==> src/rtl/my_pkg.sv <==
// Shared widths, constants and the response record for the instruction-fetch path.
package my_pkg;

    localparam int ADDR_WIDTH      = 32;
    localparam int DATA_WIDTH      = 32;
    localparam int IMEM_DEPTH_LOG2 = 12;

    // ADDI x0, x0, 0: returned in place of SRAM data for faulting fetches.
    localparam logic [DATA_WIDTH-1:0] INST_NOP = 32'h0000_0013;

    typedef struct packed {
        logic [DATA_WIDTH-1:0] inst;
        logic [ADDR_WIDTH-1:0] addr;
        logic                  err;
    } imem_rsp_t;

endpackage

==> src/rtl/imem_rsp_fifo.sv <==
// Synchronous response FIFO; depth need not be a power of two.
// Clear wins over push and pop; push into a full FIFO is legal only with a pop.
module imem_rsp_fifo
    import my_pkg::*;
#(
    parameter int DEPTH = 3,
    localparam int PTR_W = (DEPTH > 1) ? $clog2(DEPTH) : 1,
    localparam int CNT_W = $clog2(DEPTH + 1)
) (
    input  logic             clk,
    input  logic             rst,
    input  logic             i_push,
    input  logic             i_pop,
    input  logic             i_clear,
    input  imem_rsp_t        i_data,
    output imem_rsp_t        o_data,
    output logic [CNT_W-1:0] o_count,
    output logic             o_full,
    output logic             o_empty
);

    imem_rsp_t        r_mem [DEPTH];
    logic [PTR_W-1:0] r_wr_ptr;
    logic [PTR_W-1:0] r_rd_ptr;
    logic [CNT_W-1:0] r_count;
    logic             w_push;
    logic             w_pop;

    assign o_full  = (r_count == CNT_W'(DEPTH));
    assign o_empty = (r_count == '0);
    assign o_count = r_count;
    assign o_data  = r_mem[r_rd_ptr];

    assign w_pop  = i_pop && !o_empty;
    assign w_push = i_push && (!o_full || w_pop);

    // Storage: entries cleared on reset so the head reads zero while in reset.
    always_ff @(posedge clk or posedge rst) begin
        if (rst) begin
            for (int i = 0; i < DEPTH; i++) begin
                r_mem[i] <= '0;
            end
        end else if (w_push && !i_clear) begin
            r_mem[r_wr_ptr] <= i_data;
        end
    end

    // Pointers and count, wrapping at DEPTH.
    always_ff @(posedge clk or posedge rst) begin
        if (rst) begin
            r_wr_ptr <= '0;
            r_rd_ptr <= '0;
            r_count  <= '0;
        end else if (i_clear) begin
            r_wr_ptr <= '0;
            r_rd_ptr <= '0;
            r_count  <= '0;
        end else begin
            if (w_push) begin
                r_wr_ptr <= (r_wr_ptr == PTR_W'(DEPTH - 1)) ? '0 : r_wr_ptr + 1'b1;
            end
            if (w_pop) begin
                r_rd_ptr <= (r_rd_ptr == PTR_W'(DEPTH - 1)) ? '0 : r_rd_ptr + 1'b1;
            end
            case ({w_push, w_pop})
                2'b10:   r_count <= r_count + 1'b1;
                2'b01:   r_count <= r_count - 1'b1;
                default: r_count <= r_count;
            endcase
        end
    end

endmodule

==> src/rtl/imem_fetch_responder.sv <==
// Instruction-fetch responder: request channel -> sync SRAM read -> response FIFO.
// A one-entry in-flight stage covers the SRAM read cycle; the FIFO absorbs
// response backpressure. Fixed 2-cycle accept-to-response latency.
module imem_fetch_responder
    import my_pkg::*;
#(
    parameter int FIFO_DEPTH = 3,
    localparam int CNT_W = $clog2(FIFO_DEPTH + 1)
) (
    input  logic                       clk,
    input  logic                       rst,
    input  logic                       flush,
    input  logic                       req_valid,
    output logic                       req_ready,
    input  logic [ADDR_WIDTH-1:0]      req_addr,
    output logic                       mem_en,
    output logic [IMEM_DEPTH_LOG2-1:0] mem_addr,
    input  logic [DATA_WIDTH-1:0]      mem_rdata,
    output logic                       rsp_valid,
    input  logic                       rsp_ready,
    output logic [DATA_WIDTH-1:0]      rsp_inst,
    output logic [ADDR_WIDTH-1:0]      rsp_addr,
    output logic                       rsp_err
);

    logic                  r_inf_valid;
    logic [ADDR_WIDTH-1:0] r_inf_addr;
    logic                  r_inf_err;

    logic                  w_err;
    logic                  w_accept;
    logic                  w_room;
    logic [CNT_W:0]        w_occ;
    logic [CNT_W-1:0]      w_fifo_count;
    logic                  w_fifo_full;
    logic                  w_fifo_empty;
    logic                  w_push;
    logic                  w_pop;
    imem_rsp_t             w_push_data;
    imem_rsp_t             w_head;

    // Misaligned, or beyond the last SRAM word.
    assign w_err = (req_addr[1:0] != 2'b00) ||
                   (req_addr[ADDR_WIDTH-1:IMEM_DEPTH_LOG2+2] != '0);

    // Occupancy counts the in-flight read so a full FIFO can never overflow.
    // Full implies occ >= depth; the explicit guard keeps the intent obvious.
    assign w_occ     = {1'b0, w_fifo_count} + {{CNT_W{1'b0}}, r_inf_valid};
    assign w_room    = !w_fifo_full && (w_occ < (CNT_W + 1)'(FIFO_DEPTH));
    assign req_ready = !rst && (flush || w_room);
    assign w_accept  = req_valid && req_ready;

    assign mem_en   = w_accept && !w_err;
    assign mem_addr = req_addr[IMEM_DEPTH_LOG2+1:2];

    // In-flight stage: a request accepted during flush survives into it.
    always_ff @(posedge clk or posedge rst) begin
        if (rst) begin
            r_inf_valid <= 1'b0;
            r_inf_addr  <= '0;
            r_inf_err   <= 1'b0;
        end else begin
            r_inf_valid <= w_accept;
            if (w_accept) begin
                r_inf_addr <= req_addr;
                r_inf_err  <= w_err;
            end
        end
    end

    // Faulting fetches never read the SRAM, so they carry a NOP instead.
    always_comb begin
        w_push_data      = '0;
        w_push_data.inst = r_inf_err ? INST_NOP : mem_rdata;
        w_push_data.addr = r_inf_addr;
        w_push_data.err  = r_inf_err;
    end

    assign w_push = r_inf_valid && !flush;
    assign w_pop  = rsp_valid && rsp_ready;

    imem_rsp_fifo #(
        .DEPTH (FIFO_DEPTH)
    ) u_rsp_fifo (
        .clk     (clk),
        .rst     (rst),
        .i_push  (w_push),
        .i_pop   (w_pop),
        .i_clear (flush),
        .i_data  (w_push_data),
        .o_data  (w_head),
        .o_count (w_fifo_count),
        .o_full  (w_fifo_full),
        .o_empty (w_fifo_empty)
    );

    assign rsp_valid = !w_fifo_empty;
    assign rsp_inst  = w_head.inst;
    assign rsp_addr  = w_head.addr;
    assign rsp_err   = w_head.err;

endmodule

==> config.mk <==
export PLATFORM = asap7
export DESIGN_NAME = imem_fetch_responder
export DESIGN_NICKNAME = d
export VERILOG_FILES = /design/src/rtl/my_pkg.sv /design/src/rtl/imem_rsp_fifo.sv /design/src/rtl/imem_fetch_responder.sv
export SDC_FILE = /design/constraint.sdc
export NUM_CORES = 1
export LEC_CHECK = 0
export BUFFER_PORTS_ARGS = -buffer_cell BUFx2_ASAP7_75t_R
export CAP_MARGIN = 25
export CORE_ASPECT_RATIO = 0.9
export CORE_UTILIZATION = 24
export CORNER = TC
export DETAILED_ROUTE_END_ITERATION = 16
export PLACE_DENSITY = 0.51
export SYNTH_ARGS = -nofsm -noshare
export SYNTH_HDL_FRONTEND = slang
export SYNTH_SLANG_ARGS = --single-unit
==> constraint.sdc <==
# times in ps, capacitances in fF
create_clock -name clk -period 1340 [get_ports clk]
set_input_delay 0 -clock clk [delete_from_list [all_inputs] [get_ports clk]]
set_output_delay 0 -clock clk [all_outputs]
set_load 3 [all_outputs]
==> results by group, run 1 <==
Floorplan
  • Initial core utilization: 24.2%
  • Boundary Pins: 149
  • Number of standard-cell rows in the floorplan: 93
  • Overall die height: 27.3 um
  • Area enclosed by the die boundary: 822 sq um
  • Core Footprint: 705 sq um
  • Die X: 30.1 um

Synthesis
  • Most repeated cell in the gate-level netlist after synthesis: DFFASRHQNx1_ASAP7_75t_R
  • Number of synthesized register bits: 235
  • Portion of synthesized cell area occupied by the leading cell type: 52.2%
  • Seq/Total Area, Yosys: 52.2%
  • Most frequent cells after synthesis: DFFASRHQNx1_ASAP7_75t_R (235), NAND2x1_ASAP7_75t_R (179), AND2x2_ASAP7_75t_R (167)
  • Distinct cell type count of the synthesized netlist: 24
  • Top flip-flop cell by instance count after synthesis: DFFASRHQNx1_ASAP7_75t_R
  • Dominant cells by area after synthesis: DFFASRHQNx1_ASAP7_75t_R (52%), NAND2x1_ASAP7_75t_R (9.2%), AND2x2_ASAP7_75t_R (8.6%), AOI21x1_ASAP7_75t_R (6.8%), OA21x2_ASAP7_75t_R (4.8%)
  • Cell taking the most area after synthesis: DFFASRHQNx1_ASAP7_75t_R
  • Post-synth ARST share: 100%
  • Cell count after synthesis: 1,134
  • Post-synthesis instance area: 171 sq um
  • Synthesis Warnings: 1
  • Avg Inst Size Synth: 0.151 sq um

Clocking
  • Number of buffers inserted during clock tree synthesis: 14
  • Setup bufs post-CTS: 0
  • H-tree depth reported by CTS: 1
  • Clk slew on worst S/H paths: 20 ps
  • Root buffer selected by CTS: BUFx8_ASAP7_75t_R
  • Worst-Skew Late Latency: 83 ps
  • Resize count post-CTS: 0
  • Clock tree from TritonCTS: done
  • Max Buffers Root-to-Sink: 3
  • Number of clock sinks: 235

STA
  • RSZ-0062 raised after global routing: false
  • Layout Skew: 7.16 ps
  • Post-route worst hold slack: 4.78 ps
  • Final count of pins violating max slew: 0
  • Slew at the pin closest to its max-slew limit: 252 ps
  • Final cycle utilization of the critical path: 32.0%
  • Sum Neg Setup Slack: 0 ps
  • Max-slew headroom at the worst pin: 21.2%
  • Final hold violation count: 0
  • Number of endpoints failing setup at the final stage: 0
  • Post-route worst setup slack: 911 ps
  • Clock period minus worst slack: 429 ps
  • Top achievable clock speed: 2330 MHz

Power and ir drop
  • Power density normalized to cell area: 2500 nW/um^2
  • Sequential Power Share: 45.6%
  • Final total power: 0.540 mW
  • Leakage power total: 163 nW
  • Internal power summed over all cells: 0.373 mW
  • Part of the power in combinational logic: 24.2%
  • Largest vdd supply drop: 0.833 mV
  • Clock group share of total power: 30.2%
  • Psw: 0.166 mW
  • Switching Fraction: 30.8%

Worst setup path
  • Largest driver fanout on the critical path: 35
  • Required time at the worst-slack endpoint: 1403 ps
  • Setup Crit Path Kind: register to register
  • Worst setup EP type: register
  • Critical path origin: u_rsp_fifo.o_count[1]$_DFFE_PP0P_
  • Type of origin of the critical path: register
  • Crit path arrival time: 492 ps
  • Launching point of the worst reg2reg path: u_rsp_fifo.o_count[1]$_DFFE_PP0P_

Cells and area
  • Fin util: 30.6%
  • Non-filler instance count after layout: 1,930
  • Number of inserted diodes: 0
  • Final layout net count: 1,758
  • Finished Cell Area: 216 sq um
  • Fraction of layout instances using a drive strength above 1: 40.6%
  • Area growth from synthesis to layout: 26.5%

Global routing
  • Vias in the first global route: 12,000
  • All-layer global routing usage: 6.52%
  • Global-route wire length before repair: 6740 um
  • Total overflow reported by the global router: 0
  • Pin count of the biggest net entering global routing: 118

Hold path
  • Worst Hold Launch: req_valid
  • Class of the tightest hold or removal check: input pin to register

Routing
  • Total wire length after detailed routing: 4440 um
  • Detail Route M4 WL: 269 um
  • Count of unresolved DRC violations after routing: 0
  • Vias per cell: 6.55
  • WL/cell: 2.30 um
  • M3 wire length: 2250 um
  • Number of iterations in the first detailed-routing pass: 3
  • Remaining antenna violation count: 0
  • First-iteration detailed-routing DRC count: 294
  • Routed via count: 12,600
  • M2 layer wirelength in the final routing: 1830 um

Placed design
  • Placed Instance Area: 193 sq um
  • Final Wtd Congestion: 0.525
  • Port bufs: 148
  • Post-detailed-placement half-perimeter wirelength: 2580 um
  • Placed cells: 1,666
  • Placement-stage worst setup slack: 905 ps

Run
  • Number of violations of the max-capacitance limit: 0

Outcome
  • Run status: complete, no violations
==> area by class of cell <==
class	count	area (sq um)
Fill cell	3337	489
Sequential cell	235	89.1
Multi-Input combinational cell	733	70.7
Timing Repair Buffer	404	30.3
Tie cell	235	10.3
Tap cell	233	6.79
Clock buffer	21	5.54
Inverter	66	2.96
Clock inverter	3	0.248
==> critical path, stage by stage, from the launching register on <==
cell	delay [ps]
DFFASRHQNx1_ASAP7_75t_R	88
NOR3x1_ASAP7_75t_R	30
OR5x1_ASAP7_75t_R	140
BUFx3_ASAP7_75t_R	83
AND2x2_ASAP7_75t_R	41
AOI21x1_ASAP7_75t_R	12
==> state kept, by name, summed over array words and instances (netlist names) <==
| register | flops |
|---|---|
| u_rsp_fifo.r_mem | 195 |
| r_inf_addr | 32 |
| r_inf_err | 1 |
| u_rsp_fifo.o_count | 2 |
| u_rsp_fifo.r_rd_ptr | 2 |
| r_inf_valid | 1 |
| u_rsp_fifo.r_wr_ptr | 2 |
==> path summary, 6_finish.rpt <==
path / endpoint / slack [ps] / cells after the start
worst max-delay path: u_rsp_fifo.r_mem[23]$_DFFE_PP0P_ / 911 / 5
worst min-delay path: r_inf_addr[21]$_DFFE_PP0P_ / 5 / 6
worst max register to register: u_rsp_fifo.r_mem[23]$_DFFE_PP0P_ / 911 / 5
worst min register to register: u_rsp_fifo.r_mem[156]$_DFFE_PP0P_ / 56 / 1
max in group asynchronous: u_rsp_fifo.r_mem[8]$_DFFE_PP0P_ / 1182 / 8
min in group asynchronous: u_rsp_fifo.r_mem[118]$_DFFE_PP0P_ / 21 / 7
==> routing by layer <==
metal / share of wire (%) / track usage (%)
M2: 41 / 15.6
M3: 51 / 13.9
M4: 6.1 / 1.24
M5: 2.0 / 0.791
M6: 0 / 0
M7: 0 / 0
==> power by group through the flow <==
stage               Combinational (mW)  Clock [mW]  Sequential (mW)
detailed placement               0.119           0            0.251
finish                           0.131       0.163            0.246
floorplan                       0.0925           0            0.250
CTS                              0.132       0.166            0.247
global route                     0.139       0.172            0.248
global placement                 0.119           0            0.251
==> cell usage in the layout (no fill, tap or decap), drive strengths merged, types with 4 or more instances in the layout <==
cell	instances
AO32	54
AO21	71
AOI21	99
AND4	4
OAI21	11
NAND2	179
BUF	425
TIEHI	235
OA21	80
DFFASRHQN	235
OR3	14
OR5	7
NOR2	33
OR2	7
INV	69
AND2	167
==> cell families after synthesis <==
| logic type | Yosys count | synth area share (%) |
|---|---|---|
| and+or+nand+nor | 416 | 21.5 |
| other | 1 | 0.0256 |
| buffers and inverters | 165 | 6.36 |
| AOI/OAI and AO/OA | 317 | 19.9 |
| DFF | 235 | 52.2 |
==> what timing repair did <==
action,CTS,global route
hold endpoints to repair,202,0
hold buffers,240,0
setup endpoints to repair,0,0
(Power assumes the default switching activity.)
==> run 2, diff against run 1 <==
==> constraint.sdc (replaced) <==
# times in ps, capacitances in fF
create_clock -name clk -period 450 [get_ports clk]
set_input_delay 0 -clock clk [delete_from_list [all_inputs] [get_ports clk]]
set_output_delay 0 -clock clk [all_outputs]
set_load 3 [all_outputs]
==> results by group, run 2 (synthesis results as in run 1) <==
Outcome
  • Run status: complete, no violations

Cells and area
  • Final layout net count: 1,768
  • Flip-flop count of the largest register after layout: 195
  • Most common cell after layout, fill and taps aside: BUFx2_ASAP7_75t_R
  • Fin util: 30.7%
  • Area growth from synthesis to layout: 26.6%
  • Reg with most FFs: u_rsp_fifo.r_mem
  • Regs by FF count: u_rsp_fifo.r_mem x195, r_inf_addr x32
  • Commonest non-fill, non-tap cells in the layout: BUFx2_ASAP7_75t_R (390), DFFASRHQNx1_ASAP7_75t_R (235), TIEHIx1_ASAP7_75t_R (235)
  • Non-filler instance count after layout: 1,940
  • Fraction of layout instances using a drive strength above 1: 40.9%
  • Finished Cell Area: 216 sq um
  • Number of inserted diodes: 0

Global routing
  • Total overflow reported by the global router: 0
  • All-layer global routing usage: 6.57%
  • Vias in the first global route: 11,900
  • Global-route wire length before repair: 6790 um
  • Pin count of the biggest net entering global routing: 97

Power and ir drop
  • Largest vdd supply drop: 2.61 mV
  • Sequential Power Share: 46.3%
  • Switching Fraction: 31.3%
  • Clock group share of total power: 29.2%
  • Psw: 0.497 mW
  • Power density normalized to cell area: 7340 nW/um^2
  • Leakage power total: 163 nW
  • Part of the power in combinational logic: 24.5%
  • Internal power summed over all cells: 1.09 mW

Worst setup path
  • Largest driver fanout on the critical path: 19
  • Slowest Stage Delay on Critical Path: 84 ps
  • Buffers & Inverters on Critical Path: 3
  • Worst path top cell family by delay: simple AND/OR/NAND/NOR gates
  • Type of origin of the critical path: register
  • Setup Crit Path Kind: register to output pin
  • Launching point of the worst reg2reg path: u_rsp_fifo.o_count[0]$_DFFE_PP0P_
  • Critical path origin: u_rsp_fifo.o_count[0]$_DFFE_PP0P_
  • Slowest library cell on the worst path: DFFASRHQNx1_ASAP7_75t_R
  • Chain of cells forming the critical path: AOI211x1 > OR3x1 > BUFx3 > OR5x1 > INVx1 > BUFx2
  • Required time at the worst-slack endpoint: 450 ps
  • Worst setup EP type: output pin
  • Crit path arrival time: 415 ps

Floorplan
  • Core Footprint: 705 sq um
  • Overall die height: 27.3 um
  • Area enclosed by the die boundary: 822 sq um
  • Initial core utilization: 24.2%
  • Number of standard-cell rows in the floorplan: 93
  • Die X: 30.1 um
  • Boundary Pins: 149

Routing
  • Highest routing layer actually used: M5
  • WL/cell: 2.32 um
  • Vias per cell: 6.48
  • Detail Route M4 WL: 275 um
  • Routed via count: 12,600
  • M3 wire length: 2240 um
  • First-iteration detailed-routing DRC count: 222
  • Number of iterations in the first detailed-routing pass: 4
  • M2 layer wirelength in the final routing: 1890 um
  • Count of unresolved DRC violations after routing: 0
  • Total wire length after detailed routing: 4510 um
  • Remaining antenna violation count: 0

Placed design
  • Final Wtd Congestion: 0.527
  • Placed cells: 1,675
  • Placed Instance Area: 193 sq um
  • Placement-stage worst setup slack: 130 ps
  • Post-detailed-placement half-perimeter wirelength: 2670 um
  • Port bufs: 148

STA
  • Final hold violation count: 0
  • Clock period minus worst slack: 415 ps
  • RSZ-0062 raised after global routing: false
  • Top achievable clock speed: 2410 MHz
  • Final count of pins violating max slew: 0
  • Number of endpoints failing setup at the final stage: 0
  • Layout Skew: 8.17 ps
  • Slew at the pin closest to its max-slew limit: 223 ps
  • Max-slew headroom at the worst pin: 30.4%
  • Post-route worst setup slack: 35.5 ps
  • Sum Neg Setup Slack: 0 ps
  • Final cycle utilization of the critical path: 92.1%

Hold path
  • Class of the tightest hold or removal check: input pin to register
  • Worst Hold Launch: req_addr[8]

Clocking
  • Worst-Skew Late Latency: 85 ps
  • Resize count post-CTS: 0
  • Clk slew on worst S/H paths: 19 ps
  • Number of clock sinks: 235
  • Number of buffers inserted during clock tree synthesis: 15
  • Clock tree from TritonCTS: done
  • Max Buffers Root-to-Sink: 3
  • Root buffer selected by CTS: BUFx8_ASAP7_75t_R
  • CTS hold repair buffers: 238
  • Setup bufs post-CTS: 0
  • H-tree depth reported by CTS: 1

Run
  • Number of violations of the max-capacitance limit: 0
[run 2: cell types whose count changed in the layout (fill, tap and decap cells not counted), sizes merged]
cell  before  now
BUF      425  433
INV       69   71
[run 2: power by group through the flow]
stage | clock network (mW) | registers (mW) | logic (mW)
global placement | 0 | 0.747 | 0.354
CTS | 0.472 | 0.736 | 0.394
finish | 0.463 | 0.734 | 0.389
detailed placement | 0 | 0.748 | 0.355
floorplan | 0 | 0.740 | 0.275
global route | 0.491 | 0.741 | 0.412
[run 2: final timing paths]
path                                                     end  slack, ps  cells after the start
min reg2reg                u_rsp_fifo.r_mem[158]$_DFFE_PP0P_         56                      1
max reg2reg                       r_inf_addr[10]$_DFFE_PP0P_        113                      6
max in group asynchronous  u_rsp_fifo.r_mem[182]$_DFFE_PP0P_        272                      7
min in group asynchronous  u_rsp_fifo.r_mem[151]$_DFFE_PP0P_         18                      6
min                                r_inf_addr[8]$_DFFE_PP0P_          4                      6
max                                                   mem_en         35                      6
[run 2: worst reg2reg max path: stages, from the launching register on]
cell and delay [ps]:
DFFASRHQNx1_ASAP7_75t_R 84, AOI211x1_ASAP7_75t_R 47, OR3x1_ASAP7_75t_R 62, BUFx3_ASAP7_75t_R 50
NAND2x1_ASAP7_75t_R 34, OA21x2_ASAP7_75t_R 24, BUFx2_ASAP7_75t_R 17
[run 2: area by class of cell]
class | instances | area [sq um]
clock inverter | 5 | 0.437
sequential | 235 | 89.1
clock buffer | 20 | 5.04
timing repair buffer | 413 | 30.8
fill | 3321 | 489
inverter | 66 | 2.99
tap | 233 | 6.79
tie | 235 | 10.3
multi-input combinational | 733 | 70.7
[run 2: per-stage QoR]
| step | hold slack [ps] | total power [mW] |
|---|---|---|
| final | 3.95 | 1.59 |
| after global routing | 0.255 | 1.64 |
| after CTS | 0.0404 | 1.60 |
| after detailed placement | 28.4 | 1.10 |
| after global placement | 28.3 | 1.10 |
| after floorplan | 10.7 | 1.01 |
[run 2: layer usage]
metal | vias to the layer above | GRT usage [%]
M1 | 4614 | -
M2 | 7304 | 15.8
M3 | 550 | 14.0
M4 | 105 | 1.18
M5 | 0 | 0.914
M6 | 0 | 0
M7 | - | 0
